This design was run with modified .lib files in place of the original ASAP7 PDK's. Gate delays, capacitances and power were changed (see the excerpt below), so these are not the results of the original ASAP7. The PDK's .lef, .gds and wire RC files are unchanged.

[src/rtl/tow_match_scorer.sv]
// Tug-of-war rope-light scorer with best-of match tracking, round hold and
// match-winner flash. All outputs come straight from registers.
module tow_match_scorer #(
  parameter int N_LEDS        = 7,
  parameter int ROUNDS_TO_WIN = 3,
  parameter int HOLD_CYCLES   = 256,
  parameter int FLASH_CYCLES  = 128
) (
  input  logic                                 clk,
  input  logic                                 rst,
  input  logic                                 winrnd,
  input  logic                                 right,
  input  logic                                 tie,
  input  logic                                 leds_on,
  input  logic                                 penalty_en,
  output logic [N_LEDS-1:0]                    score,
  output logic [$clog2(ROUNDS_TO_WIN+1)-1:0]   left_rounds,
  output logic [$clog2(ROUNDS_TO_WIN+1)-1:0]   right_rounds,
  output logic                                 round_over,
  output logic                                 match_over,
  output logic                                 match_winner,
  output logic [1:0]                           state_dbg
);

  localparam int PW   = $clog2(N_LEDS);
  localparam int RW   = $clog2(ROUNDS_TO_WIN + 1);
  localparam int MAXC = (HOLD_CYCLES > FLASH_CYCLES) ? HOLD_CYCLES : FLASH_CYCLES;
  localparam int CW   = $clog2(MAXC + 1);

  localparam logic [PW-1:0] CENTRE     = PW'((N_LEDS - 1) / 2);
  localparam logic [PW-1:0] LEFT_END   = PW'(N_LEDS - 1);
  localparam logic [CW-1:0] HOLD_LAST  = CW'(HOLD_CYCLES - 1);
  localparam logic [CW-1:0] FLASH_LAST = CW'(FLASH_CYCLES - 1);
  localparam logic [RW-1:0] R_WIN      = RW'(ROUNDS_TO_WIN);
  localparam logic [N_LEDS-1:0] ONE    = N_LEDS'(1);

  typedef enum logic [1:0] {
    S_PLAY       = 2'd0,
    S_ROUND_WON  = 2'd1,
    S_MATCH_OVER = 2'd2
  } state_t;

  state_t          state, state_n;
  logic [PW-1:0]   pos, pos_n;
  logic [CW-1:0]   cnt, cnt_n;
  logic            phase, phase_n;
  logic [RW-1:0]   lr_n, rr_n;
  logic            ro_n, winner_n;
  logic            step_up, step_dn;
  logic [N_LEDS-1:0] score_n;

  assign state_dbg = state;

  // winrnd is a one-cycle strobe; right/tie/leds_on/penalty_en only matter
  // in the cycle it is high. There is no back-pressure.
  always_comb begin
    state_n  = state;
    pos_n    = pos;
    cnt_n    = cnt;
    phase_n  = phase;
    lr_n     = left_rounds;
    rr_n     = right_rounds;
    ro_n     = 1'b0;
    winner_n = match_winner;
    step_up  = 1'b0;
    step_dn  = 1'b0;

    case (state)
      S_PLAY: begin
        if (winrnd && !tie) begin
          if (leds_on) begin
            step_dn = right;
            step_up = !right;
          end else if (penalty_en) begin
            // False start: the pusher loses ground instead of gaining it.
            step_up = right;
            step_dn = !right;
          end
        end
        if (step_up)      pos_n = pos + PW'(1);
        else if (step_dn) pos_n = pos - PW'(1);

        if (step_dn && pos_n == '0) begin
          rr_n    = right_rounds + RW'(1);
          ro_n    = 1'b1;
          cnt_n   = '0;
          phase_n = 1'b0;
          if (rr_n == R_WIN) begin
            state_n  = S_MATCH_OVER;
            winner_n = 1'b1;
          end else begin
            state_n  = S_ROUND_WON;
          end
        end else if (step_up && pos_n == LEFT_END) begin
          lr_n    = left_rounds + RW'(1);
          ro_n    = 1'b1;
          cnt_n   = '0;
          phase_n = 1'b0;
          if (lr_n == R_WIN) begin
            state_n  = S_MATCH_OVER;
            winner_n = 1'b0;
          end else begin
            state_n  = S_ROUND_WON;
          end
        end
      end
      S_ROUND_WON: begin
        if (cnt == HOLD_LAST) begin
          state_n = S_PLAY;
          pos_n   = CENTRE;
          cnt_n   = '0;
        end else begin
          cnt_n   = cnt + CW'(1);
        end
      end
      S_MATCH_OVER: begin
        if (cnt == FLASH_LAST) begin
          phase_n = ~phase;
          cnt_n   = '0;
        end else begin
          cnt_n   = cnt + CW'(1);
        end
      end
      default: state_n = S_PLAY;
    endcase

    // The end LED stays in pos during the hold and the flash, so one-hot(pos)
    // covers every case except the all-on flash phase.
    if (state_n == S_MATCH_OVER && phase_n) score_n = '1;
    else                                    score_n = ONE << pos_n;
  end

  always_ff @(posedge clk) begin
    if (rst) begin
      state        <= S_PLAY;
      pos          <= CENTRE;
      cnt          <= '0;
      phase        <= 1'b0;
      left_rounds  <= '0;
      right_rounds <= '0;
      round_over   <= 1'b0;
      match_over   <= 1'b0;
      match_winner <= 1'b0;
      score        <= ONE << CENTRE;
    end else begin
      state        <= state_n;
      pos          <= pos_n;
      cnt          <= cnt_n;
      phase        <= phase_n;
      left_rounds  <= lr_n;
      right_rounds <= rr_n;
      round_over   <= ro_n;
      match_over   <= (state_n == S_MATCH_OVER);
      match_winner <= winner_n;
      score        <= score_n;
    end
  end

endmodule

[config.mk]
export PLATFORM = asap7
export DESIGN_NAME = tow_match_scorer
export DESIGN_NICKNAME = d
export VERILOG_FILES = /design/src/rtl/tow_match_scorer.sv
export SDC_FILE = /design/constraint.sdc
export NUM_CORES = 1
export LEC_CHECK = 0
export ABC_AREA = 1
export BUFFER_PORTS_ARGS = -buffer_cell BUFx2_ASAP7_75t_R
export CORE_ASPECT_RATIO = 1.4
export CORE_MARGIN = 1
export CORE_UTILIZATION = 30
export CORNER = TC
export DETAILED_ROUTE_END_ITERATION = 6
export PLACE_DENSITY = 0.58
export SYNTH_ARGS = -nofsm -noshare
export SYNTH_HDL_FRONTEND = slang
export SYNTH_SLANG_ARGS = --single-unit
export TC_NLDM_LIB_FILES = /design/modified/asap7sc7p5t_AO_RVT_TT_nldm_211120.lib /design/modified/asap7sc7p5t_INVBUF_RVT_TT_nldm_220122.lib /design/modified/asap7sc7p5t_OA_RVT_TT_nldm_211120.lib /design/modified/asap7sc7p5t_SIMPLE_RVT_TT_nldm_211120.lib /design/modified/asap7sc7p5t_SEQ_RVT_TT_nldm_220123.lib
[constraint.sdc]
# times in ps, capacitances in fF
create_clock -name clk -period 560 [get_ports clk]
set_input_delay 0 -clock clk [delete_from_list [all_inputs] [get_ports clk]]
set_output_delay 0 -clock clk [all_outputs]
set_load 5 [all_outputs]
[asap7_excerpts/config.mk]
# From asap7/config.mk (excerpt)
# The design's config.mk overrides what is set with ?=.
export DONT_USE_CELLS          = *x1p*_ASAP7* *xp*_ASAP7*
export DONT_USE_CELLS          += SDF* ICG*
export MIN_ROUTING_LAYER       ?= M2
export MIN_CLK_ROUTING_LAYER   ?= M4
export MAX_ROUTING_LAYER       ?= M7
[asap7_excerpts/tech.lef]
# From asap7/lef/asap7_tech_1x_201209.lef (excerpt)
LAYER M1
  TYPE ROUTING ;
  DIRECTION VERTICAL ;
  PITCH 0.036 ;
  WIDTH 0.018 ;
END M1
LAYER M2
  TYPE ROUTING ;
  DIRECTION HORIZONTAL ;
  WIDTH 0.018 ;
  PITCH 0.045 0.036 ;
END M2
LAYER M3
  TYPE ROUTING ;
  DIRECTION VERTICAL ;
  PITCH 0.036 ;
  WIDTH 0.018 ;
END M3
LAYER M4
  TYPE ROUTING ;
  DIRECTION HORIZONTAL ;
  PITCH 0.048 ;
  WIDTH 0.024 ;
END M4
LAYER M5
  TYPE ROUTING ;
  DIRECTION VERTICAL ;
  PITCH 0.048 ;
  WIDTH 0.024 ;
END M5
LAYER M6
  TYPE ROUTING ;
  DIRECTION HORIZONTAL ;
  PITCH 0.064 ;
  WIDTH 0.032 ;
END M6
LAYER M7
  TYPE ROUTING ;
  DIRECTION VERTICAL ;
  PITCH 0.064 ;
  WIDTH 0.032 ;
  TYPE ROUTING ;
  DIRECTION VERTICAL ;
END M7
# From asap7/lef/asap7sc7p5t_28_R_1x_220121a.lef (excerpt)
SITE asap7sc7p5t
  CLASS CORE ;
  SIZE 0.054 BY 0.270 ;
END asap7sc7p5t
[asap7_excerpts/setRC.tcl]
# From asap7/setRC.tcl (excerpt)
# Resistance in kohm and capacitance in fF, per um of wire. Final timing uses extracted values instead.
set_layer_rc -layer M2 -resistance 4.62311E-02 -capacitance 1.84542E-01
set_layer_rc -layer M3 -resistance 3.63251E-02 -capacitance 1.53955E-01
set_layer_rc -layer M4 -resistance 2.03083E-02 -capacitance 1.89434E-01
set_layer_rc -layer M5 -resistance 1.93005E-02 -capacitance 1.71593E-01
set_layer_rc -layer M6 -resistance 1.18619E-02 -capacitance 1.76146E-01
set_layer_rc -layer M7 -resistance 1.25311E-02 -capacitance 1.47030E-01
set_wire_rc -signal -resistance 3.23151E-02 -capacitance 1.73323E-01
set_wire_rc -clock -resistance 5.13971E-02 -capacitance 1.44549E-01
[asap7_excerpts/modified/cells.lib]
/* modified .lib: these are not the original PDK's values */
/* Excerpt of the modified library that the flow read. It holds, for a selection of cell families,
   the type with the most total area after synthesis. It also covers part of the worst setup path
   after layout. Delay tables are given for some arcs of that path, cut to the rows and columns near
   its slews and loads. The other tables are samples, cut to their first index points. All files
   have the units and conditions of the first. Other cells, attributes and tables are omitted. */
/* /design/modified/asap7sc7p5t_AO_RVT_TT_nldm_211120.lib (modified) */
library (asap7sc7p5t_AO_RVT_TT_nldm_211120) {
  delay_model : table_lookup;
  capacitive_load_unit (1,ff);
  leakage_power_unit : "1pW";
  time_unit : "1ps";
  voltage_unit : "1V";
  nom_voltage : 0.7;
  lu_table_template (delay_template_7x7_x1) {
    variable_1 : input_net_transition;
    variable_2 : total_output_net_capacitance;
  }
  power_lut_template (power_template_7x7_x1) {
    variable_1 : input_transition_time;
    variable_2 : total_output_net_capacitance;
  }
  cell (AOI21x1_ASAP7_75t_R) {
    area : 0.11664;
    leakage_power () {
      value : 140.924;
    }
    pin (Y) {
      direction : output;
      function : "(!A1 * !B) + (!A2 * !B)";
      timing () {
        related_pin : "A2";
        timing_sense : negative_unate;
        timing_type : combinational;
        cell_rise (delay_template_7x7_x1) {
          index_1 ("40, 80");
          index_2 ("0.36, 0.72");
          values ( \
            "16.7715, 18.9137", \
            "21.4476, 24.3128" \
          );
        }
      }
      internal_power () {
        related_pin : "B";
        when : "(!A1 * !A2)";
        rise_power (power_template_7x7_x1) {
          index_1 ("5, 10");
          index_2 ("0.36, 0.72");
          values ( \
            "0.25873, 0.262756", \
            "0.25287, 0.257877" \
          );
        }
      }
    }
    pin (A1) {
      direction : input;
      capacitance : 1.30165;
      rise_capacitance : 1.28563;
      fall_capacitance : 1.30165;
    }
    pin (A2) {
      direction : input;
      capacitance : 1.12705;
      rise_capacitance : 1.12705;
      fall_capacitance : 1.12608;
    }
    pin (B) {
      direction : input;
      capacitance : 1.32721;
      rise_capacitance : 1.32721;
      fall_capacitance : 1.32491;
    }
  }
}
/* /design/modified/asap7sc7p5t_INVBUF_RVT_TT_nldm_220122.lib (modified) */
library (asap7sc7p5t_INVBUF_RVT_TT_nldm_211120) {
  lu_table_template (delay_template_7x7_x1) {
    variable_1 : input_net_transition;
    variable_2 : total_output_net_capacitance;
  }
  power_lut_template (power_template_7x7_x1) {
    variable_1 : input_transition_time;
    variable_2 : total_output_net_capacitance;
  }
  cell (BUFx2_ASAP7_75t_R) {
    area : 0.0729;
    leakage_power () {
      value : 304.23;
    }
    pin (Y) {
      direction : output;
      function : "A";
      timing () {
        related_pin : "A";
        timing_sense : positive_unate;
        timing_type : combinational;
        cell_rise (delay_template_7x7_x1) {
          index_1 ("5, 10");
          index_2 ("1.44, 2.88, 5.76");
          values ( \
            "21.4239, 25.6184, 33.1769", \
            "23.6727, 27.7791, 35.4761" \
          );
        }
      }
    }
    pin (A) {
      direction : input;
      capacitance : 0.65182;
      rise_capacitance : 0.65182;
      fall_capacitance : 0.651761;
    }
  }
  cell (INVx1_ASAP7_75t_R) {
    area : 0.04374;
    leakage_power () {
      value : 96.1785;
    }
    pin (Y) {
      direction : output;
      function : "!A";
      internal_power () {
        related_pin : "A";
        rise_power (power_template_7x7_x1) {
          index_1 ("5, 10, 20");
          index_2 ("0.72, 1.44");
          values ( \
            "0.165343, 0.16967", \
            "0.158082, 0.162164", \
            "0.155536, 0.158116" \
          );
        }
      }
    }
    pin (A) {
      direction : input;
      capacitance : 0.68812;
      rise_capacitance : 0.68812;
      fall_capacitance : 0.687808;
    }
  }
  cell (INVx3_ASAP7_75t_R) {
    area : 0.0729;
    pin (Y) {
      direction : output;
      function : "!A";
      timing () {
        related_pin : "A";
        timing_sense : negative_unate;
        timing_type : combinational;
        cell_fall (delay_template_7x7_x1) {
          index_1 ("10, 20, 40");
          index_2 ("2.88, 5.76, 11.52");
          values ( \
            "14.5214, 19.9815, 30.9396", \
            "19.1188, 26.0483, 37.307", \
            "25.2685, 34.7828, 48.9956" \
          );
        }
      }
    }
    pin (A) {
      direction : input;
      capacitance : 1.96121;
      rise_capacitance : 1.95997;
      fall_capacitance : 1.96121;
    }
  }
}
/* /design/modified/asap7sc7p5t_OA_RVT_TT_nldm_211120.lib (modified) */
library (asap7sc7p5t_OA_RVT_TT_nldm_211120) {
  lu_table_template (delay_template_7x7_x1) {
    variable_1 : input_net_transition;
    variable_2 : total_output_net_capacitance;
  }
  cell (OA21x2_ASAP7_75t_R) {
    area : 0.10206;
    leakage_power () {
      value : 291.628;
    }
    pin (Y) {
      direction : output;
      function : "(A1 * B) + (A2 * B)";
      timing () {
        related_pin : "A1";
        timing_sense : positive_unate;
        timing_type : combinational;
        cell_rise (delay_template_7x7_x1) {
          index_1 ("5, 10");
          index_2 ("1.44, 2.88");
          values ( \
            "38.0732, 44.73", \
            "40.8184, 47.4707" \
          );
        }
      }
    }
    pin (A1) {
      direction : input;
      capacitance : 0.510309;
      rise_capacitance : 0.503373;
      fall_capacitance : 0.510309;
    }
    pin (A2) {
      direction : input;
      capacitance : 0.5381;
      rise_capacitance : 0.53721;
      fall_capacitance : 0.5381;
    }
    pin (B) {
      direction : input;
      capacitance : 0.526842;
      rise_capacitance : 0.526842;
      fall_capacitance : 0.519902;
    }
  }
}
/* /design/modified/asap7sc7p5t_SIMPLE_RVT_TT_nldm_211120.lib (modified) */
library (asap7sc7p5t_SIMPLE_RVT_TT_nldm_211120) {
  lu_table_template (delay_template_7x7_x1) {
    variable_1 : input_net_transition;
    variable_2 : total_output_net_capacitance;
  }
  cell (AND2x4_ASAP7_75t_R) {
    area : 0.1458;
    pin (Y) {
      direction : output;
      function : "(A * B)";
      timing () {
        related_pin : "B";
        timing_sense : positive_unate;
        timing_type : combinational;
        cell_rise (delay_template_7x7_x1) {
          index_1 ("40, 80, 160");
          index_2 ("5.76, 11.52");
          values ( \
            "35.1264, 42.1456", \
            "42.3189, 49.2448", \
            "51.8471, 58.9288" \
          );
        }
      }
    }
    pin (A) {
      direction : input;
      capacitance : 0.961451;
      rise_capacitance : 0.961451;
      fall_capacitance : 0.940132;
    }
    pin (B) {
      direction : input;
      capacitance : 0.927232;
      rise_capacitance : 0.926323;
      fall_capacitance : 0.927232;
    }
  }
  cell (AND3x1_ASAP7_75t_R) {
    area : 0.08748;
    leakage_power () {
      value : 150.132;
    }
    pin (Y) {
      direction : output;
      function : "(A * B * C)";
    }
    pin (A) {
      direction : input;
      capacitance : 0.55437;
      rise_capacitance : 0.553756;
      fall_capacitance : 0.55437;
    }
    pin (B) {
      direction : input;
      capacitance : 0.519834;
      rise_capacitance : 0.519834;
      fall_capacitance : 0.508635;
    }
    pin (C) {
      direction : input;
      capacitance : 0.519153;
      rise_capacitance : 0.519153;
      fall_capacitance : 0.50692;
    }
  }
  cell (NAND2x1_ASAP7_75t_R) {
    area : 0.08748;
    leakage_power () {
      value : 135.029;
    }
    pin (Y) {
      direction : output;
      function : "(!A) + (!B)";
      timing () {
        related_pin : "B";
        timing_sense : negative_unate;
        timing_type : combinational;
        cell_fall (delay_template_7x7_x1) {
          index_1 ("80, 160");
          index_2 ("0.72, 1.44");
          values ( \
            "26.8482, 35.9317", \
            "32.3739, 44.7226" \
          );
        }
      }
    }
    pin (A) {
      direction : input;
      capacitance : 1.26743;
      rise_capacitance : 1.26743;
      fall_capacitance : 1.22108;
    }
    pin (B) {
      direction : input;
      capacitance : 1.26762;
      rise_capacitance : 1.26572;
      fall_capacitance : 1.26762;
    }
  }
  cell (NOR2x1_ASAP7_75t_R) {
    area : 0.08748;
    leakage_power () {
      value : 133.762;
    }
    pin (Y) {
      direction : output;
      function : "(!A * !B)";
      timing () {
        related_pin : "A";
        timing_sense : negative_unate;
        timing_type : combinational;
        cell_rise (delay_template_7x7_x1) {
          index_1 ("5, 10");
          index_2 ("0.72, 1.44, 2.88");
          values ( \
            "13.7693, 17.9317, 26.1318", \
            "16, 20.1953, 28.438" \
          );
        }
      }
    }
    pin (A) {
      direction : input;
      capacitance : 1.13154;
      rise_capacitance : 1.08903;
      fall_capacitance : 1.13154;
    }
    pin (B) {
      direction : input;
      capacitance : 1.14941;
      rise_capacitance : 1.14941;
      fall_capacitance : 1.14662;
    }
  }
  cell (OR3x1_ASAP7_75t_R) {
    area : 0.08748;
    leakage_power () {
      value : 159.046;
    }
    pin (Y) {
      direction : output;
      function : "(A) + (B) + (C)";
      timing () {
        related_pin : "A";
        timing_sense : positive_unate;
        timing_type : combinational;
        cell_rise (delay_template_7x7_x1) {
          index_1 ("5, 10, 20");
          index_2 ("0.72, 1.44");
          values ( \
            "16.897, 20.7835", \
            "19.0251, 22.9043", \
            "22.6764, 26.565" \
          );
        }
      }
    }
    pin (A) {
      direction : input;
      capacitance : 0.609254;
      rise_capacitance : 0.609254;
      fall_capacitance : 0.607094;
    }
    pin (B) {
      direction : input;
      capacitance : 0.569654;
      rise_capacitance : 0.557995;
      fall_capacitance : 0.569654;
    }
    pin (C) {
      direction : input;
      capacitance : 0.569948;
      rise_capacitance : 0.557202;
      fall_capacitance : 0.569948;
    }
  }
  cell (XOR2x2_ASAP7_75t_R) {
    area : 0.16038;
    leakage_power () {
      value : 272.796;
    }
    pin (Y) {
      direction : output;
      function : "(A * !B) + (!A * B)";
      timing () {
        related_pin : "A";
        timing_sense : positive_unate;
        timing_type : combinational;
        when : "!B";
        cell_rise (delay_template_7x7_x1) {
          index_1 ("5, 10");
          index_2 ("1.44, 2.88, 5.76");
          values ( \
            "25.3091, 29.6014, 36.9577", \
            "26.6344, 30.9238, 38.28" \
          );
        }
      }
    }
    pin (A) {
      direction : input;
      capacitance : 0.837962;
      rise_capacitance : 0.763624;
      fall_capacitance : 0.837962;
    }
    pin (B) {
      direction : input;
      capacitance : 0.884548;
      rise_capacitance : 0.884548;
      fall_capacitance : 0.877547;
    }
  }
}
/* /design/modified/asap7sc7p5t_SEQ_RVT_TT_nldm_220123.lib (modified) */
library (asap7sc7p5t_SEQ_RVT_TT_nldm_220123) {
  lu_table_template (delay_template_7x7) {
    variable_1 : input_net_transition;
    variable_2 : total_output_net_capacitance;
  }
  power_lut_template (passive_power_template_7x1) {
    variable_1 : input_transition_time;
  }
  cell (DFFHQNx1_ASAP7_75t_R) {
    area : 0.2916;
    leakage_power () {
      value : 482.448;
    }
    pin (QN) {
      direction : output;
      function : "IQN";
      timing () {
        related_pin : "CLK";
        timing_sense : non_unate;
        timing_type : rising_edge;
        cell_rise (delay_template_7x7) {
          index_1 ("20, 40, 80");
          index_2 ("5.76, 11.52");
          values ( \
            "159.887, 208.337", \
            "170.966, 219.444", \
            "186.212, 234.68" \
          );
        }
      }
    }
    pin (CLK) {
      direction : input;
      capacitance : 0.408273;
      rise_capacitance : 0.408042;
      fall_capacitance : 0.408273;
      internal_power () {
        when : "(!D * !QN)";
        fall_power (passive_power_template_7x1) {
          index_1 ("5, 10, 20");
          values ( \
            "0.499238, 0.496252, 0.49112" \
          );
        }
      }
    }
    pin (D) {
      direction : input;
      capacitance : 0.480587;
      rise_capacitance : 0.480587;
      fall_capacitance : 0.477907;
    }
    ff (IQN,IQNN) {
      clocked_on : "CLK";
      next_state : "!D";
    }
  }
}
# results with the modified .lib
After elaboration in Yosys (flattened, before gate mapping) --
Cells that the tools add are included.
Word-level totals: register bits after elaboration 29, output and inout bits 16, logic and storage cells 82
Cells by class: add/subtract/negate cells 5, eq/ne operators 10, shifts and indexed selects 1, mux-type cells 35, bitwise operators 3, reductions and logical operators 17
Operators by type and width (count):
- $mux W9 | 4
- $pmux W9 S3 | 1
- $mux W1 | 17
- $mux W3 | 4
- $mux W2 | 5
- $add A9 B1 Y9 const B | 1
- $eq A9 B7 Y1 const B | 1
- $eq A9 B8 Y1 const B | 1
- $eq A2 B2 Y1 const B | 4
- $mux W7 | 1
- $shl A1 B3 Y7 const A | 1
- $pmux W2 S3 | 1
- $pmux W3 S2 | 1
- $add A2 B1 Y2 const B | 2
- $logic_and A1 B1 Y1 | 4
- $reduce_and A2 Y1 | 2
- $reduce_and A4 Y1 | 1
- $reduce_bool A2 Y1 | 2
- $reduce_or A2 Y1 | 2
- $add A3 B1 Y3 const B | 1
- $eq A3 B3 Y1 const B | 1
- $logic_not A3 Y1 | 1
- $ne A3 B3 Y1 const B | 1
- $not A1 Y1 | 3
- 8 further kinds | 9

Depth between registers and ports, before layout --
depth in word-level cells 16, mapped depth 9, gate-level depth less buffers 9

Least setup slack after synthesis --
Ideal clock, no wire load.
kind register to register, from register match_over (netlist name), to register score[0], arrival time 462.2 ps, data required time 517.6 ps, path slack 55.4 ps, stages on the path, launching flop included 8, buffers on the path 0, path through DFFHQNx1 -> INVx4 -> NAND2x2 -> INVx2 -> AND3x1 -> NOR2x1 -> AOI211x1 -> AO31x2
RTL lines:
- end signal: assignment | RTL line 144 | score <= ONE << CENTRE;
- end signal: assignment | RTL line 155 | score <= score_n;
- end: declaration | RTL line 16 | output logic [N_LEDS-1:0] score,

Worst setup path after layout --
from register state[0] (netlist: state_dbg[0]), to register cnt[1]
Between the ends: word-level cells in the longest chain between the ends 3
Ends and longest elaborated chain:
- start: declaration | RTL line 43 | state_t state, state_n;
- start signal: assignment | RTL line 146 | state <= state_n;
- $eq A2 B2 Y1 (tied with other cells) | RTL line 68 | case (state)
- $reduce_bool A3 Y1 (no source line) or $ne A3 B3 Y1 (tied branches)
- $reduce_and A2 Y1 (no source line)
- end signal: assignment | RTL line 148 | cnt <= cnt_n;
- end: declaration | RTL line 45 | logic [CW-1:0] cnt, cnt_n;
Parallel ways exist; a longest one is shown, timed or not. A chain may end at the register's enable or synchronous reset.

Cells and area after synthesis, for the excerpt's cell types --
Instances and area:
- DFFHQNx1 | count 28, area of all instances 8.165 µm²
- AOI21x1 | count 22, area of all instances 2.566 µm²
- INVx1 | count 33, area of all instances 1.443 µm²
- AND3x1 | count 16, area of all instances 1.400 µm²
- NOR2x1 | count 15, area of all instances 1.312 µm²
- NAND2x1 | count 9, area of all instances 0.787 µm²
- XOR2x2 | count 4, area of all instances 0.642 µm²
- OA21x2 | count 6, area of all instances 0.612 µm²
- OR3x1 | count 7, area of all instances 0.612 µm²
- AND2x4 | count 2, area of all instances 0.292 µm²
- BUFx2 | count 4, area of all instances 0.292 µm²
- INVx3 | count 1, area of all instances 0.073 µm²
- other types (17) | count 64, area of all instances 7.975 µm²
- total | count 211, area of all instances 26.171 µm²

Cell delays on the worst setup path of the routed design --
Extracted parasitics: loads include the wires, and delays are computed at the effective capacitance, not at the whole load.
Launch: kind register to register, clock arrival at the launching flip-flop 70.3 ps
Arcs:
- DFFHQNx1 | arc CLK to QN, edges rise to rise, input wire delay 0.0 ps, input slew 35.3 ps, fanout 5, load 7.01 fF, arc delay 178.7 ps
- INVx4 | arc A to Y, edges rise to fall, input wire delay 0.4 ps, input slew 150.1 ps, fanout 4, load 3.47 fF, arc delay 39.0 ps
- NAND2x1 | arc B to Y, edges fall to rise, input wire delay 0.2 ps, input slew 51.9 ps, fanout 3, load 2.83 fF, arc delay 55.0 ps
- AND2x4 | arc B to Y, edges rise to rise, input wire delay 0.2 ps, input slew 63.5 ps, fanout 6, load 7.28 fF, arc delay 40.9 ps
- INVx3 | arc A to Y, edges rise to fall, input wire delay 0.6 ps, input slew 25.5 ps, fanout 3, load 4.13 fF, arc delay 24.0 ps
- AOI21x1 | arc B to Y, edges fall to rise, input wire delay 0.3 ps, input slew 27.7 ps, fanout 9, load 10.51 fF, arc delay 58.9 ps
- NAND2x1 | arc B to Y, edges rise to fall, input wire delay 1.9 ps, input slew 111.1 ps, fanout 1, load 1.23 fF, arc delay 36.3 ps
- AOI21x1 | arc A2 to Y, edges fall to rise, input wire delay 0.1 ps, input slew 47.9 ps, fanout 1, load 0.61 fF, arc delay 19.3 ps
At the end point: arrival time 526.4 ps, data required time 604.4 ps, path slack 78.1 ps

# results with the modified .lib
==> impl_metrics.env <==
export IMPL_status="finished clean"
export IMPL_vias_per_cell=5.17
export IMPL_postPlaceCellArea_sq_um=29.6
export IMPL_worst_setup_path_start_kind="flop"
export IMPL_seq_area_frac_synth=0.312
export IMPL_worst_slew_pin_slew_ps=150
export IMPL_max_freq_mhz=2070
export IMPL_cp_num_buf_inv=2
export IMPL_drive_gt1_frac=0.357
export IMPL_path_class="flop to flop"
export IMPL_layout_common_cells="INVx1, DFFHQNx1, BUFx2, AOI21x1, AND3x1"
export IMPL_maxSlewViolCount=0
export IMPL_clk_path_buf_depth=2
export IMPL_hp_start="rst"
export IMPL_path_clk_slew_ps=35
export IMPL_num_io_pins=23
export IMPL_fin_area_sq_um=30.4
export IMPL_rr_endpoint="cnt[1]"
export IMPL_num_rows=40
export IMPL_drt_iter0_markers=26
export IMPL_setup_viol=0
export IMPL_grt_max_degree=17
export IMPL_grt_pass1_wl_um=689
export IMPL_hold_depth=5
export IMPL_htreeDepth=1
export IMPL_cts_tree="built"
export IMPL_ir_drop_uv=1180
export IMPL_grt_pass1_vias=1628
export IMPL_worst_ep_required_time_ps=604
export IMPL_die_y_um=13.1
export IMPL_fp_dieW_um=9.89
export IMPL_numCtsBuffers=3
export IMPL_avgRoutedWirePerCell_um=1.26
export IMPL_grt_overflow_total=0
export IMPL_synth_top_area_frac=0.312
export IMPL_ys_warn_count=1
export IMPL_drc=0
export IMPL_gp_congestion=0.506
export IMPL_maxSlewHeadroom=0.531
export IMPL_pwr_share_comb=0.393
export IMPL_nNetsFinal=246
export IMPL_synth_simple_gate_area_frac=0.256
export IMPL_n_fill_cell=420
export IMPL_vias=1643
export IMPL_synth_compound_area_frac=0.297
export IMPL_hp_class="primary input to flop"
export IMPL_worst_r2r_path_depth=7
export IMPL_hpwl_um=319
export IMPL_whs_endpoint="cnt[8]"
export IMPL_final_cells=318
export IMPL_seq_power_share=0.354
export IMPL_synthFlopType="DFFHQNx1"
export IMPL_cts_root_buf="BUFx4"
export IMPL_avgSynthCellArea_sq_um=0.124
export IMPL_netlist_area_sq_um=26.2
export IMPL_rsz0062_at_grt="no"
export IMPL_postCtsSetupRepairBufs=0
export IMPL_die_area_sq_um=129
export IMPL_r2r_start="state_dbg[0]"
export IMPL_cpPeakStageDelay_ps=179
export IMPL_layout_commonest_cell="INVx1"
export IMPL_syn_nets=218
export IMPL_seq_area_sq_um=8.16
export IMPL_cp_end_kind="flop"
export IMPL_cp_max_fo=9
export IMPL_crit_slowest_cell="DFFHQNx1"
export IMPL_p_sw_uw=59.3
export IMPL_finalClockSkew_ps=3.86
export IMPL_synthesis_instances=211
export IMPL_ctsResizeCount=0
export IMPL_final_util=0.360
export IMPL_ys_ff_latch=28
export IMPL_yosysTopAreaCell="DFFHQNx1"
export IMPL_post_route_min_period_ps=482
export IMPL_synth_comb_area_leader="compound AO/OA/AOI/OAI gates"
export IMPL_synthXorXnorAreaFrac=0.0306
export IMPL_drt_first_pass_iters=2
export IMPL_postRouteAntennaNets=0
export IMPL_hold_viol=0
export IMPL_netlist_top_cells_area="DFFHQNx1, AOI21x1, AO31x2"
export IMPL_path_depth=7
export IMPL_totalPowerFinal_uw=173
export IMPL_finalSetupTns_ps=0
export IMPL_synth_distinct_cells=29
export IMPL_cp_arrival_ps=526
export IMPL_clock_sinks=28
export IMPL_design_core_area_sq_um=84.6
export IMPL_drt_wl_total_um=400
export IMPL_ys_async_sr_fraction=0
export IMPL_initial_core_util=0.309
export IMPL_p_leak_nw=47.9
export IMPL_portBuffers=22
export IMPL_multi_input_comb_area_sq_um=15.3
export IMPL_cap_violations=0
export IMPL_syn2layout_area_growth_pct=16.2
export IMPL_p_int_uw=113
export IMPL_clk_latency_ps=70
export IMPL_power_density_nw_per_um2=5680
export IMPL_grt_usage=0.0405
export IMPL_crit_path_cell_trace="INVx4 > NAND2x1 > AND2x4 > INVx3 > AOI21x1 > NAND2x1 > AOI21x1"
export IMPL_clockPowerShare=0.253
export IMPL_placed_cells=310
export IMPL_p_sw_frac=0.343
export IMPL_synthAdderAreaFrac=0
export IMPL_period_share=0.861
export IMPL_antenna_cells=0
export IMPL_reg2reg_slack_ps=78
export IMPL_critPathTopFamily="flip-flops"
-- flip-flops by register name, summed over array words and instances, names as in the netlist, 2 cells and up --
register / count
score: 7
right_rounds: 2
left_rounds: 2
cnt: 9
pos: 3
-- cell type report --
class	count	area share
Timing Repair Buffer	30	0.0738
Sequential cell	28	0.268
Clock buffer	4	0.0168
Tap cell	80	0.0767
Multi-Input combinational cell	137	0.503
Inverter	39	0.0614
-- logic make-up (layout without fill, tap and decap cells) --
family / Yosys count / in the layout
xor+xnor: 5 / 5
simple gates: 72 / 72
buf+inv: 46 / 73
flops: 28 / 28
compound gates: 60 / 60
-- timing repair --
action                     CTS  global route
hold buffers                 4             0
setup endpoints to repair    0             0
hold endpoints to repair    13             0
-- per-stage QoR --
stage,setup slack [ps],hold slack (ps)
2_1_floorplan,55.4,28.5
3_3_place_gp,93.4,52.9
3_5_place_dp,87.2,52.8
4_1_cts,76.9,13.0
5_1_grt,54.1,14.0
6_report,78.1,13.9
-- worst max-delay path by stage --
stage | startpoint | endpoint | slack, ps
after floorplan | match_over | score[0] | 55
after global placement | state_dbg[0] | cnt[7] | 93
after detailed placement | state_dbg[0] | cnt[2] | 87
after CTS | state_dbg[0] | cnt[1] | 77
after global routing | state_dbg[0] | cnt[1] | 54
final | state_dbg[0] | cnt[1] | 78
-- synth_stat cells, types with 2 or more instances --
| library cell | n |
|---|---|
| OA21x2 | 6 |
| AO21x1 | 15 |
| AND3x1 | 16 |
| NAND2x1 | 9 |
| BUFx6f | 2 |
| BUFx2 | 4 |
| INVx1 | 33 |
| AOI211x1 | 2 |
| AND2x2 | 14 |
| OAI21x1 | 4 |
| OR2x2 | 4 |
| INVx4 | 2 |
| AO31x2 | 10 |
| AOI21x1 | 22 |
| NOR2x1 | 15 |
| AND2x4 | 2 |
| OR3x1 | 7 |
| DFFHQNx1 | 28 |
| XOR2x2 | 4 |
| INVx2 | 3 |
-- worst min-delay path: cells and delay by family --
| family | cells | cell delay, ps |
|---|---|---|
| buffers and inverters | 4 | 94 |
| AND/OR/NAND/NOR | 1 | 25 |
-- metal layers --
metal  track usage  vias up  share of wire  routed length (um)
M4          0.0104       10          0.055                  22
M6               0        0              0                   0
M5          0.0165        0          0.030                  12
M1               -      740              -                   -
M2          0.0833      855           0.41                 165
M7               0        -              0                   0
M3          0.0864       38           0.50                 200
-- power by group through the flow --
stage | clock network (mW) | registers, mW | logic (mW)
floorplan | 0 | 0.0642 | 0.0604
global route | 0.0457 | 0.0615 | 0.0713
global placement | 0 | 0.0636 | 0.0677
finish | 0.0436 | 0.0612 | 0.0679
CTS | 0.0440 | 0.0612 | 0.0686
detailed placement | 0 | 0.0637 | 0.0678
(Power assumes the default switching activity.)
